### config.mk
export PLATFORM = asap7
export DESIGN_NAME = imem_fetch_ctrl
export DESIGN_NICKNAME = d
export VERILOG_FILES = /design/src/rtl/imem_fetch_ctrl.sv
export SDC_FILE = /design/constraint.sdc
export NUM_CORES = 1
export LEC_CHECK = 0
export BUFFER_PORTS_ARGS = -buffer_cell BUFx2_ASAP7_75t_R
export CELL_PAD_IN_SITES_DETAIL_PLACEMENT = 0
export CELL_PAD_IN_SITES_GLOBAL_PLACEMENT = 1
export CORE_MARGIN = 2
export CORE_UTILIZATION = 30
export CORNER = BC
export CTS_CLUSTER_SIZE = 14
export DETAILED_ROUTE_END_ITERATION = 12
export PLACE_DENSITY_LB_ADDON = 0.12
export SYNTH_ARGS = -nofsm -noshare
export SYNTH_HDL_FRONTEND = slang
export SYNTH_SLANG_ARGS = --single-unit
### constraint.sdc
# times in ps, capacitances in fF
create_clock -name clk -period 215 [get_ports clk]
set_input_delay 43 -clock clk [delete_from_list [all_inputs] [get_ports clk]]
set_output_delay 43 -clock clk [all_outputs]
set_load 0.5 [all_outputs]
### src/rtl/imem_fetch_ctrl.sv
// -----------------------------------------------------------------------------
// imem_fetch_ctrl
//
// Instruction-fetch sequencer for a combinational-read instruction ROM.
// Owns the program counter, presents it to the ROM every cycle, and captures
// the returned word together with its PC into a 2-entry FIFO.  Decode drains
// the FIFO through a valid/ready handshake.  Redirects flush the FIFO and
// restart fetch.  Misaligned or out-of-range fetch attempts park the
// sequencer in a sticky fault state until the next redirect.
//
// Ports
//   clk          in   rising-edge clock
//   rst_n        in   asynchronous active-low reset
//   imem_addr    out  byte address to the ROM (always equals the PC)
//   imem_data    in   ROM word for imem_addr, same cycle
//   instr_valid  out  FIFO head holds an instruction
//   instr_ready  in   decode accepts the head this cycle
//   instr        out  head instruction word (0 when empty)
//   instr_pc     out  PC of the head instruction (0 when empty)
//   redirect     in   flush and restart fetch at redirect_pc
//   redirect_pc  in   new PC
//   halt         in   level; suppresses new fetches while high
//   fault        out  sticky fetch fault
//   fault_pc     out  PC that caused the fault
// -----------------------------------------------------------------------------
module imem_fetch_ctrl #(
    parameter int              XLEN     = 32,
    parameter int              LOGWORDS = 8,
    parameter logic [XLEN-1:0] RESET_PC = '0,
    parameter int              ILEN     = 32
) (
    input  logic            clk,
    input  logic            rst_n,
    output logic [XLEN-1:0] imem_addr,
    input  logic [ILEN-1:0] imem_data,
    output logic            instr_valid,
    input  logic            instr_ready,
    output logic [ILEN-1:0] instr,
    output logic [XLEN-1:0] instr_pc,
    input  logic            redirect,
    input  logic [XLEN-1:0] redirect_pc,
    input  logic            halt,
    output logic            fault,
    output logic [XLEN-1:0] fault_pc
);

    typedef enum logic [1:0] {
        ST_BOOT  = 2'd0,
        ST_RUN   = 2'd1,
        ST_FAULT = 2'd2
    } state_t;

    localparam int DEPTH = 2;

    state_t          state_reg,    state_next;
    logic [XLEN-1:0] pc_reg,       pc_next;
    logic [XLEN-1:0] fault_pc_reg, fault_pc_next;
    logic [1:0]      count_reg,    count_next;
    logic            rd_ptr_reg,   rd_ptr_next;
    logic            wr_ptr_reg,   wr_ptr_next;

    logic [ILEN-1:0] entry_instr_reg [DEPTH];
    logic [XLEN-1:0] entry_pc_reg    [DEPTH];

    logic fifo_full;
    logic pop;
    logic pc_bad;
    logic fetch_slot;
    logic push;
    logic fault_trip;

    // -------------------------------------------------------------------------
    // Fetch decision
    // -------------------------------------------------------------------------
    assign fifo_full = (count_reg == 2'(DEPTH));
    assign pop       = instr_valid && instr_ready;

    // Any upper bit above the ROM byte range set means the PC is past the end
    // of the ROM; this also catches a PC that has wrapped through the top of
    // the address space long before the wrap could alias into the ROM.
    assign pc_bad = (pc_reg[1:0] != 2'b00) || (|pc_reg[XLEN-1:LOGWORDS+2]);

    // A fetch slot exists when running, not halted, and there is room (a pop
    // in the same cycle frees the slot of a full FIFO).  A redirect overrides
    // everything, so its cycle never counts as a fetch.
    assign fetch_slot = (state_reg == ST_RUN) && !halt && !redirect &&
                        (!fifo_full || pop);
    assign push       = fetch_slot && !pc_bad;
    assign fault_trip = fetch_slot && pc_bad;

    // -------------------------------------------------------------------------
    // Next-state logic
    // -------------------------------------------------------------------------
    always_comb begin
        state_next    = state_reg;
        pc_next       = pc_reg;
        fault_pc_next = fault_pc_reg;
        count_next    = count_reg;
        rd_ptr_next   = rd_ptr_reg;
        wr_ptr_next   = wr_ptr_reg;

        unique case (state_reg)
            ST_BOOT: begin
                // Single idle cycle before the first fetch.
                state_next = ST_RUN;
            end
            ST_RUN: begin
                if (push) begin
                    pc_next = pc_reg + XLEN'(4);
                end
                if (fault_trip) begin
                    state_next    = ST_FAULT;
                    fault_pc_next = pc_reg;
                end
            end
            ST_FAULT: begin
                state_next = ST_FAULT;
            end
            default: begin
                state_next = ST_BOOT;
            end
        endcase

        // FIFO bookkeeping.  push is already false in a redirect cycle, and the
        // redirect branch below resets the pointers, so a same-cycle pop is
        // still seen by decode but leaves no trace in the FIFO.
        unique case ({push, pop})
            2'b10: begin
                count_next  = count_reg + 2'd1;
                wr_ptr_next = ~wr_ptr_reg;
            end
            2'b01: begin
                count_next  = count_reg - 2'd1;
                rd_ptr_next = ~rd_ptr_reg;
            end
            2'b11: begin
                wr_ptr_next = ~wr_ptr_reg;
                rd_ptr_next = ~rd_ptr_reg;
            end
            default: begin
            end
        endcase

        // Redirect wins over everything.  In BOOT it simply preloads the PC;
        // BOOT moves to RUN on this edge regardless, so the idle cycle is kept.
        if (redirect) begin
            pc_next     = redirect_pc;
            state_next  = ST_RUN;
            count_next  = 2'd0;
            rd_ptr_next = 1'b0;
            wr_ptr_next = 1'b0;
        end
    end

    // -------------------------------------------------------------------------
    // Control registers
    // -------------------------------------------------------------------------
    always_ff @(posedge clk or negedge rst_n) begin
        if (!rst_n) begin
            state_reg    <= ST_BOOT;
            pc_reg       <= RESET_PC;
            fault_pc_reg <= '0;
            count_reg    <= 2'd0;
            rd_ptr_reg   <= 1'b0;
            wr_ptr_reg   <= 1'b0;
        end else begin
            state_reg    <= state_next;
            pc_reg       <= pc_next;
            fault_pc_reg <= fault_pc_next;
            count_reg    <= count_next;
            rd_ptr_reg   <= rd_ptr_next;
            wr_ptr_reg   <= wr_ptr_next;
        end
    end

    // -------------------------------------------------------------------------
    // FIFO storage: one register pair per entry, written when the write
    // pointer selects it.
    // -------------------------------------------------------------------------
    generate
        for (genvar gi = 0; gi < DEPTH; gi++) begin : g_entry
            always_ff @(posedge clk or negedge rst_n) begin
                if (!rst_n) begin
                    entry_instr_reg[gi] <= '0;
                    entry_pc_reg[gi]    <= '0;
                end else if (push && (wr_ptr_reg == 1'(gi))) begin
                    entry_instr_reg[gi] <= imem_data;
                    entry_pc_reg[gi]    <= pc_reg;
                end
            end
        end
    endgenerate

    // -------------------------------------------------------------------------
    // Outputs
    // -------------------------------------------------------------------------
    assign imem_addr   = pc_reg;
    assign instr_valid = (count_reg != 2'd0);
    assign instr       = instr_valid ? entry_instr_reg[rd_ptr_reg] : '0;
    assign instr_pc    = instr_valid ? entry_pc_reg[rd_ptr_reg]    : '0;
    assign fault       = (state_reg == ST_FAULT);
    assign fault_pc    = fault_pc_reg;

endmodule
==> results.py, run 1 <==
metrics = {
    "placed_design": {
        "dp.cells": 1485,
        "pre_cts_ws_ps": -0.290,
        "port_buffers": 198,
        "place_area_sq_um": 166,
        "dp_hpwl_mm": 2.52,
        "place_congestion": 0.546,
    },
    "critical_path": {
        "critPathMaxFanout": 9,
        "path_buf_inv": 3,
        "cp_cell_sequence": "BUFx6f -> BUFx6f -> NAND2x1 -> OA211x2 -> BUFx2",
        "cp.required_ps": 172,
        "path_class": "reg -> out",
        "endpoint_kind": "output pin",
        "startpoint_type": "register",
        "ff2ff_setup_slack_ps": -8,
        "ff2ff_path_depth": 10,
        "crit_family": "buffers and inverters",
        "crit_slowest_cell": "DFFASRHQNx1",
        "worst_r2r_endpoint": "entry_instr_reg[36]$_DFFE_PN0P_",
        "r2r_start": "count_reg[1]$_DFFE_PN0P_",
        "cpMostUsedCell": "BUFx6f",
        "arrival_ps": 209,
        "max_stage_delay_ps": 46,
    },
    "status": {
        "failed_checks": "setup timing",
        "status": "finished with violations",
    },
    "hold_path": {
        "hold_end": "entry_instr_reg[10]$_DFFE_PN0P_",
        "min_from": "imem_data[10]",
        "min_delay_path_depth": 3,
        "worstHoldPathType": "in -> reg",
    },
    "layout": {
        "area_growth_syn_to_layout_pct": 42.2,
        "drive_above_1_share_pct": 43.3,
        "final_cell_mix": "BUFx2, DFFASRHQNx1, TIEHIx1, INVx1, AO21x1",
        "final_common_cell": "BUFx2",
        "finalNetCount": 1600,
        "final.fill_count": 2389,
        "multi_input_area_sq_um": 52.4,
        "antenna_cells": 0,
        "design_area_sq_um": 194,
        "regArea_sq_um": 75.1,
        "final_cell_count_no_fill": 1700,
        "fin_util_pct": 43.4,
    },
    "timing": {
        "holdWs_ps": 6.24,
        "rsz0062_at_grt": "yes",
        "period_needed_ps": 252,
        "fmax_mhz": 3970,
        "slew_viol_final": 0,
        "hold_violations": 0,
        "post-route-period-util_pct": 117,
        "worst_clock_skew_ps": 4.46,
        "setup_violations": 93,
        "worst_slack_ps": -36.7,
        "max_slew_margin_pct": 70.4,
        "worst_pin_slew_ps": 94.9,
    },
    "clock_network": {
        "cts_tree": "built",
        "htreeDepth": 4,
        "cts_buffers": 17,
        "clock_latency_ps": 66,
        "cts.path.max_buffers": 2,
        "cts-root-buf": "BUFx4",
        "cts.reportedPaths.clkPinSlew_ps": 14,
        "cts_sinks": 198,
    },
    "logic_synthesis": {
        "yosys_warnings": 1,
        "yosysTopAreaCell": "DFFASRHQNx1",
        "synth_top_area_share_pct": 55.0,
        "synth-main-ff-cell": "DFFASRHQNx1",
        "ys_types": 29,
        "synthTopCellsByArea": "DFFASRHQNx1, AO21x1, NOR2x1",
        "netlist_area_sq_um": 136,
        "ys_seq_elements": 198,
        "syn_inst": 927,
        "synth_seq_area_share_pct": 55.0,
        "synthArstFlopShare_pct": 100,
        "postSynthAreaPerCell_sq_um": 0.147,
    },
    "pwr": {
        "pwr-share-clk_pct": 40.2,
        "p_sw_share_pct": 26.1,
        "p_int_mw": 2.23,
        "ir_drop_mv": 7.35,
        "power.density_nw_per_um2": 15500,
        "combinationalPowerShare_pct": 17.7,
        "seqPwrFrac_pct": 42.1,
        "power.static_leakage_nw": 119,
        "netSwitchingPower_mw": 0.788,
    },
    "die": {
        "start_util_pct": 30.5,
        "die_x_microns": 25.3,
        "std_cell_rows": 78,
        "coreArea_sq_um": 447,
        "ios": 199,
        "die_h_microns": 25.3,
        "dieArea_sq_um": 641,
    },
    "route": {
        "m3_length_mm": 1.77,
        "wirelength_m2_mm": 1.55,
        "drt_first_pass_iters": 4,
        "vias_per_cell": 6.16,
        "drcViolationCount": 0,
        "vias": 10500,
        "m4_length_microns": 374,
        "top_layer": "M5",
        "wl_per_cell_microns": 2.24,
        "totalWireLength_mm": 3.81,
        "ant_nets": 0,
        "drt_iter0_drc": 160,
    },
    "flow_run": {
        "maxCapViolCount": 0,
    },
    "grt": {
        "grt_max_degree": 54,
        "grt_pass1_wl_mm": 5.46,
        "grt_overflow": 0,
        "grt_pass1_vias": 9320,
        "grt_usage_pct": 6.76,
    },
}
cell usage after synthesis (2+ instances only):
cell type	n
NAND2x1	83
DFFASRHQNx1	198
BUFx6f	2
AO21x1	135
AO32x1	4
AND3x1	4
BUFx12f	4
BUFx3	18
OR3x1	10
AND4x1	7
OA21x2	49
BUFx2	39
XNOR2x2	4
AND2x2	10
OR2x2	3
OR4x1	4
NOR2x1	133
OA211x2	66
INVx1	144
kinds of logic (layout without fill, tap and decap cells):
kind of cell	count (synthesis)	after routing	share of synthesized area, %
other	1	198	0.0321
AND/OR/NAND/NOR	258	260	16.8
AO/OA/AOI/OAI	257	257	18.6
buffers and inverters	208	626	8.92
XOR/XNOR	5	5	0.598
flip-flops	198	198	55.0
cell type report:
type,instances,share of cell area [%]
clock inverters,4,0.158
clock buffers,28,2.80
tie cells,198,4.46
flip-flops and latches,198,38.7
repair buffers,450,21.3
inverters,144,3.29
well taps,156,2.34
multi-input cells,522,27.0
how the worst max path moves through the flow:
| stage | from | cells after the start | endpoint | slack, ps |
|---|---|---|---|---|
| final | rd_ptr_reg$_DFFE_PN0P_ | 5 | instr[27] | -37 |
| after detailed placement | instr_ready | 8 | fault_pc[16]$_DFFE_PN0P_ | -0.3 |
| after global routing | rd_ptr_reg$_DFFE_PN0P_ | 5 | instr_pc[25] | -50 |
| after CTS | rd_ptr_reg$_DFFE_PN0P_ | 5 | instr[17] | -41 |
| after global placement | redirect | 7 | count_reg[0]$_DFFE_PN0P_ | 0.6 |
| after floorplan | imem_addr[10]$_DFFE_PN0P_ | 8 | entry_pc_reg[36]$_DFFE_PN0P_ | 7 |
per-layer routing:
| metal | up-vias | global-route usage, % |
|---|---|---|
| M5 | 0 | 2.02 |
| M4 | 111 | 3.57 |
| M7 | - | 0 |
| M6 | 0 | 0 |
| M1 | 3971 | - |
| M3 | 470 | 12.7 |
| M2 | 5912 | 15.1 |
worst min-delay path, cell delays in order:
cell and delay, ps:
BUFx2 10, BUFx2 14, AO21x1 15
stage by stage:
stage / power, mW / TNS [ps]
after floorplan: 1.56 / 0
after global placement: 1.77 / 0
after detailed placement: 1.77 / -0.942
after CTS: 3.03 / -2447
after global routing: 3.12 / -3662
final: 3.01 / -2151
power by group through the flow:
stage | Clock [mW] | Combinational [mW] | Sequential, mW
after floorplan | 0 | 0.256 | 1.30
after global placement | 0 | 0.471 | 1.30
after detailed placement | 0 | 0.471 | 1.30
after CTS | 1.24 | 0.525 | 1.27
after global routing | 1.28 | 0.569 | 1.27
final | 1.21 | 0.534 | 1.27
repair_timing:
| action | CTS | global route |
|---|---|---|
| setup buffers | 6 | 39 |
| resized for setup | 57 | 134 |
| hold endpoints to repair | 122 | 7 |
| pin swaps | 2 | 26 |
| endpoints found under the setup margin | 88 | 210 |
| hold buffers | 112 | 5 |
| cloned | 6 | 20 |
No activity file was read; power rests on OpenSTA's default activity.
==> run 2: changes to the inputs <==
--- a/constraint.sdc
+++ b/constraint.sdc
@@ -4,2 +4,2 @@
 set_output_delay 43 -clock clk [all_outputs]
-set_load 0.5 [all_outputs]
+set_load 10 [all_outputs]
==> run 2 against run 1 <==
Net effect:
- the flow still finishes with violations (setup timing)
- maximum frequency fell by 3.8%
- core utilization rose by 1.9 points
- clock power fell by 11%
- non-clock buffer count rose by 17
- via count rose by 0.49%
- clock skew rose by 0.47 ps
- global-route usage rose by 0.10 points
- critical endpoint is now instr[0]
- register-to-register slack got worse by 3 ps
- die area did not move
- largest power group unchanged
- critical path depth rose by 1
- sequential power barely moved
==> results.py, run 2 (synthesis results as in run 1) <==
metrics = {
    "status": {
        "failed_checks": "setup timing",
        "status": "finished with violations",
    },
    "critical_path": {
        "worst_r2r_endpoint": "entry_instr_reg[3]$_DFFE_PN0P_",
        "arrival_ps": 219,
        "cp.required_ps": 172,
        "startpoint_type": "register",
        "critPathMaxFanout": 5,
        "endpoint_kind": "output pin",
        "ff2ff_setup_slack_ps": -10,
        "path_class": "reg -> out",
        "r2r_start": "imem_addr[25]$_DFFE_PN0P_",
        "ff2ff_path_depth": 8,
    },
    "grt": {
        "grt_max_degree": 54,
        "grt_usage_pct": 6.86,
        "grt_pass1_wl_mm": 5.55,
        "grt_pass1_vias": 9413,
        "grt_overflow": 0,
    },
    "placed_design": {
        "dp.cells": 1486,
        "port_buffers": 198,
        "dp_hpwl_mm": 2.49,
        "place_congestion": 0.541,
    },
    "layout": {
        "fin_util_pct": 45.3,
        "regArea_sq_um": 75.1,
        "final_cell_count_no_fill": 1715,
        "multi_input_area_sq_um": 52.5,
        "drive_above_1_share_pct": 44.5,
        "antenna_cells": 0,
        "final_cell_mix": "BUFx2, DFFASRHQNx1, TIEHIx1, INVx1, AO21x1",
        "finalNetCount": 1617,
        "area_growth_syn_to_layout_pct": 48.3,
        "final_common_cell": "BUFx2",
        "final.fill_count": 2322,
    },
    "die": {
        "ios": 199,
        "die_x_microns": 25.3,
        "coreArea_sq_um": 447,
        "die_h_microns": 25.3,
        "dieArea_sq_um": 641,
        "start_util_pct": 30.5,
        "std_cell_rows": 78,
    },
    "timing": {
        "rsz0062_at_grt": "yes",
        "worst_clock_skew_ps": 4.93,
        "hold_violations": 0,
        "setup_violations": 127,
        "slew_viol_final": 0,
        "worst_slack_ps": -46.6,
        "worst_pin_slew_ps": 71.4,
        "max_slew_margin_pct": 77.7,
        "fin_tns_setup_ps": -3048,
        "post-route-period-util_pct": 122,
        "fmax_mhz": 3820,
        "period_needed_ps": 262,
    },
    "pwr": {
        "pwr-share-clk_pct": 34.1,
        "ir_drop_mv": 4.93,
        "netSwitchingPower_mw": 1.05,
        "p_int_mw": 2.11,
        "combinationalPowerShare_pct": 25.9,
        "power.density_nw_per_um2": 15600,
        "power.static_leakage_nw": 135,
        "p_sw_share_pct": 33.3,
        "seqPwrFrac_pct": 40.0,
    },
    "clock_network": {
        "cts_sinks": 198,
        "clock_latency_ps": 66,
        "cts-root-buf": "BUFx4",
        "cts.reportedPaths.clkPinSlew_ps": 13,
        "cts_buffers": 17,
        "cts.path.max_buffers": 2,
        "cts_tree": "built",
        "htreeDepth": 4,
    },
    "hold_path": {
        "hold_end": "entry_instr_reg[17]$_DFFE_PN0P_",
        "min_from": "imem_data[17]",
        "worstHoldPathType": "in -> reg",
        "min_delay_path_depth": 3,
    },
    "route": {
        "vias_per_cell": 6.13,
        "wl_per_cell_microns": 2.28,
        "drt_first_pass_iters": 4,
        "ant_nets": 0,
        "totalWireLength_mm": 3.91,
        "vias": 10500,
        "drt_iter0_drc": 161,
        "drcViolationCount": 0,
    },
    "flow_run": {
        "maxCapViolCount": 0,
    },
}
[run 2: cell count changes in the layout (fill, tap and decap cells not counted), moves of 5 or more]
cell	before	now
BUFx6f	49	107
NAND2x1	71	52
BUFx2	293	226
NOR2x1	104	116
NOR2x2	29	17
BUFx3	79	86
BUFx12f	17	34
NAND2x2	12	31
BUFx4f	8	13
[run 2: worst max path at each step]
stage | from | to | slack (ps) | depth (start not counted)
floorplan | imem_addr[10]$_DFFE_PN0P_ | entry_pc_reg[36]$_DFFE_PN0P_ | 7 | 8
CTS | rd_ptr_reg$_DFFE_PN0P_ | instr_pc[5] | -54 | 6
detailed placement | redirect | count_reg[1]$_DFFE_PN0P_ | -0.5 | 7
finish | rd_ptr_reg$_DFFE_PN0P_ | instr[0] | -47 | 6
global route | count_reg[0]$_DFFE_PN0P_ | instr[21] | -60 | 4
global placement | redirect | count_reg[1]$_DFFE_PN0P_ | 0.9 | 7
[run 2: layer usage]
layer / track usage (%) / up-vias / wire length [microns]
M1: - / 4005 / -
M2: 15.6 / 5939 / 1620
M3: 13.0 / 457 / 1850
M4: 3.24 / 114 / 337
M5: 1.94 / 0 / 111
M6: 0 / 0 / 0
M7: 0 / - / 0
[run 2: metrics by stage]
stage	hold slack (ps)	area, sq um	total power, mW	worst slack [ps]
6_report	5.60	202	3.16	-46.6
5_1_grt	-0.0685	202	3.26	-59.6
4_1_cts	0.266	188	3.17	-53.9
3_5_place_dp	40.1	166	2.03	-0.506
3_3_place_gp	40.2	166	2.03	0.864
2_1_floorplan	26.1	145	1.82	6.79
[run 2: layout make-up]
cell class	count	area share, %
sequential	198	37.1
clock inverter	6	0.259
clock buffer	24	2.15
tie	198	4.28
inverter	144	3.21
timing repair buffer	467	24.8
multi-input combinational	522	26.0
tap	156	2.25
[run 2: worst max-delay path, cell delays in order, from the launching register on]
cell and delay [ps]:
DFFASRHQNx1 42, BUFx6f 18, BUFx4f 20, BUFx6f 17, NAND2x1 6, OA211x2 28, BUFx6f 16
[run 2: what timing repair did]
item | CTS | global route
setup buffers | 11 | 38
cloned | 13 | 24
hold buffers | 111 | 4
gates resized for setup | 232 | 194
pin swaps | 25 | 75
hold endpoints to repair | 119 | 6
setup endpoints to repair | 126 | 171
[run 2: power by group through the flow]
stage | sequential (mW) | combinational [mW] | clock, mW
after global placement | 1.30 | 0.737 | 0
after CTS | 1.27 | 0.795 | 1.10
after global routing | 1.27 | 0.853 | 1.14
after floorplan | 1.30 | 0.520 | 0
after detailed placement | 1.30 | 0.736 | 0
final | 1.27 | 0.819 | 1.08
==> run 3: changes to the inputs <==
Settings changed: CORE_UTILIZATION 30 to 35, PLACE_DENSITY set to 0.73, PLACE_DENSITY_LB_ADDON 0.12 to not set.
==> run 3 against run 2 <==
Net effect:
- the flow still finishes with violations (setup timing)
- clock skew grew 1.8 ps
- sequential power is essentially flat
- cell area is 3.7% lower
- hold slack better by 2.5 ps
- maximum frequency fell by 0.79%
- clock-buffer cell count shrank 4
- cell count fell by 1.8%
- clock power barely moved
- non-clock buffer count decreased by 22
- global-route usage up 0.36 points
- critical path depth is the same
==> results.py, run 3 (synthesis results as in run 1) <==
metrics = {
    "status": {
        "status": "finished with violations",
        "failed_checks": "setup timing",
    },
    "timing": {
        "worst_slack_ps": -48.6,
        "worst_pin_slew_ps": 142,
        "hold_violations": 0,
        "max_slew_margin_pct": 55.6,
        "setup_violations": 98,
        "fmax_mhz": 3790,
        "slew_viol_final": 0,
        "worst_clock_skew_ps": 6.72,
        "rsz0062_at_grt": "yes",
        "period_needed_ps": 264,
        "post-route-period-util_pct": 123,
    },
    "clock_network": {
        "htreeDepth": 4,
        "cts-root-buf": "BUFx4",
        "cts.path.max_buffers": 2,
        "cts_sinks": 198,
        "cts_tree": "built",
        "cts_buffers": 17,
        "cts.reportedPaths.clkPinSlew_ps": 14,
        "clock_latency_ps": 68,
    },
    "grt": {
        "grt_overflow": 0,
        "grt_pass1_vias": 9506,
        "grt_usage_pct": 7.22,
        "grt_max_degree": 54,
        "grt_pass1_wl_mm": 5.18,
    },
    "route": {
        "drt_iter0_drc": 254,
        "vias_per_cell": 6.16,
        "ant_nets": 0,
        "drcViolationCount": 0,
        "vias": 10400,
        "wl_per_cell_microns": 2.11,
        "totalWireLength_mm": 3.55,
        "drt_first_pass_iters": 4,
    },
    "placed_design": {
        "port_buffers": 198,
        "dp.cells": 1483,
        "dp_hpwl_mm": 2.37,
        "place_congestion": 0.545,
        "pre_cts_ws_ps": -1.65,
        "place_area_sq_um": 167,
    },
    "pwr": {
        "p_total_mw": 3.18,
        "power.static_leakage_nw": 123,
        "power.density_nw_per_um2": 16300,
        "ir_drop_mv": 6.72,
    },
    "critical_path": {
        "ff2ff_path_depth": 8,
        "endpoint": "instr_pc[12]",
        "critPathMaxFanout": 12,
        "ff2ff_setup_slack_ps": -13,
        "worstSetupStartpoint": "rd_ptr_reg$_DFFE_PN0P_",
        "r2r_start": "imem_addr[23]$_DFFE_PN0P_",
        "arrival_ps": 221,
        "path_class": "reg -> out",
        "startpoint_type": "register",
        "cp.required_ps": 172,
        "endpoint_kind": "output pin",
        "worst_r2r_endpoint": "entry_instr_reg[40]$_DFFE_PN0P_",
    },
    "flow_run": {
        "maxCapViolCount": 0,
    },
    "die": {
        "die_x_microns": 23.7,
        "std_cell_rows": 72,
        "start_util_pct": 35.7,
        "dieArea_sq_um": 564,
        "die_h_microns": 23.7,
        "ios": 199,
        "coreArea_sq_um": 382,
    },
    "layout": {
        "area_growth_syn_to_layout_pct": 42.8,
        "design_area_sq_um": 195,
        "final_cell_count_no_fill": 1684,
        "antenna_cells": 0,
        "final.fill_count": 2000,
        "final_common_cell": "BUFx2",
        "drive_above_1_share_pct": 41.8,
        "finalNetCount": 1596,
        "final_cell_mix": "BUFx2, DFFASRHQNx1, TIEHIx1, INVx1, AO21x1",
        "fin_util_pct": 51.0,
    },
    "hold_path": {
        "worstHoldPathType": "in -> reg",
    },
}
## run 3: cell types whose count changed in the layout (fill, tap and decap cells not counted), sizes merged
cell / delta
BUF: -26
INV: +5
AND3: +1
CKINVDC: +1
## run 3: cell type report
type	count	area, sq um	area share [%]
Timing Repair Buffer	445	44.0	22.6
Tap cell	144	4.20	2.15
Sequential cell	198	75.1	38.5
Multi-Input combinational cell	523	51.2	26.3
Tie cell	198	8.66	4.44
Clock buffer	20	4.01	2.06
Inverter	144	6.40	3.28
Clock inverter	12	1.31	0.673
## run 3: worst min path at each step
stage | startpoint | to | slack (ps) | depth (start not counted)
after floorplan | rst_n | count_reg[0]$_DFFE_PN0P_ | 26 | 0
after global placement | entry_pc_reg[22]$_DFFE_PN0P_ | entry_pc_reg[22]$_DFFE_PN0P_ | 40 | 1
final | redirect_pc[5] | imem_addr[5]$_DFFE_PN0P_ | 8 | 3
after CTS | imem_data[30] | entry_instr_reg[30]$_DFFE_PN0P_ | 0.1 | 3
after detailed placement | entry_pc_reg[22]$_DFFE_PN0P_ | entry_pc_reg[22]$_DFFE_PN0P_ | 40 | 1
after global routing | redirect_pc[5] | imem_addr[5]$_DFFE_PN0P_ | 2 | 3
## run 3: routing by layer
layer  vias up  track usage (%)  routed length [microns]
M7           -                0                        0
M6           0                0                        0
M5           0             2.23                      138
M4         120             3.42                      367
M3         585             14.4                     1710
M2        5700             15.4                     1330
M1        3967                -                        -
## run 3: per-stage QoR
step	TNS [ps]	hold WS (ps)
after CTS	-3167	0.105
after global routing	-4332	2.12
after detailed placement	-15.4	39.8
final	-3207	8.09
after global placement	-5.32	39.8
after floorplan	0	26.1
## run 3: timing repair
action                                  CTS  global route
setup buffers                             8            23
gates cloned                              4            14
hold buffers                            109            11
resized for setup                       182           122
pin swaps                                 1            18
endpoints found under the setup margin   76           197
endpoints found under the hold margin   125            20
## run 3: worst max-delay path, stage by stage (launching register included)
cell and delay, ps:
DFFASRHQNx1 43, BUFx6f 17, BUFx6f 15, BUFx6f 19, NAND2x1 7, OA211x2 28
BUFx4f 19
## run 3: power breakdown
group | leakage [nW] | switching [mW] | internal (mW)
clock | 4.66 | 0.546 | 0.561
combinational | 94.1 | 0.511 | 0.295
sequential | 24.5 | 0.0284 | 1.24
total | 123 | 1.09 | 2.09
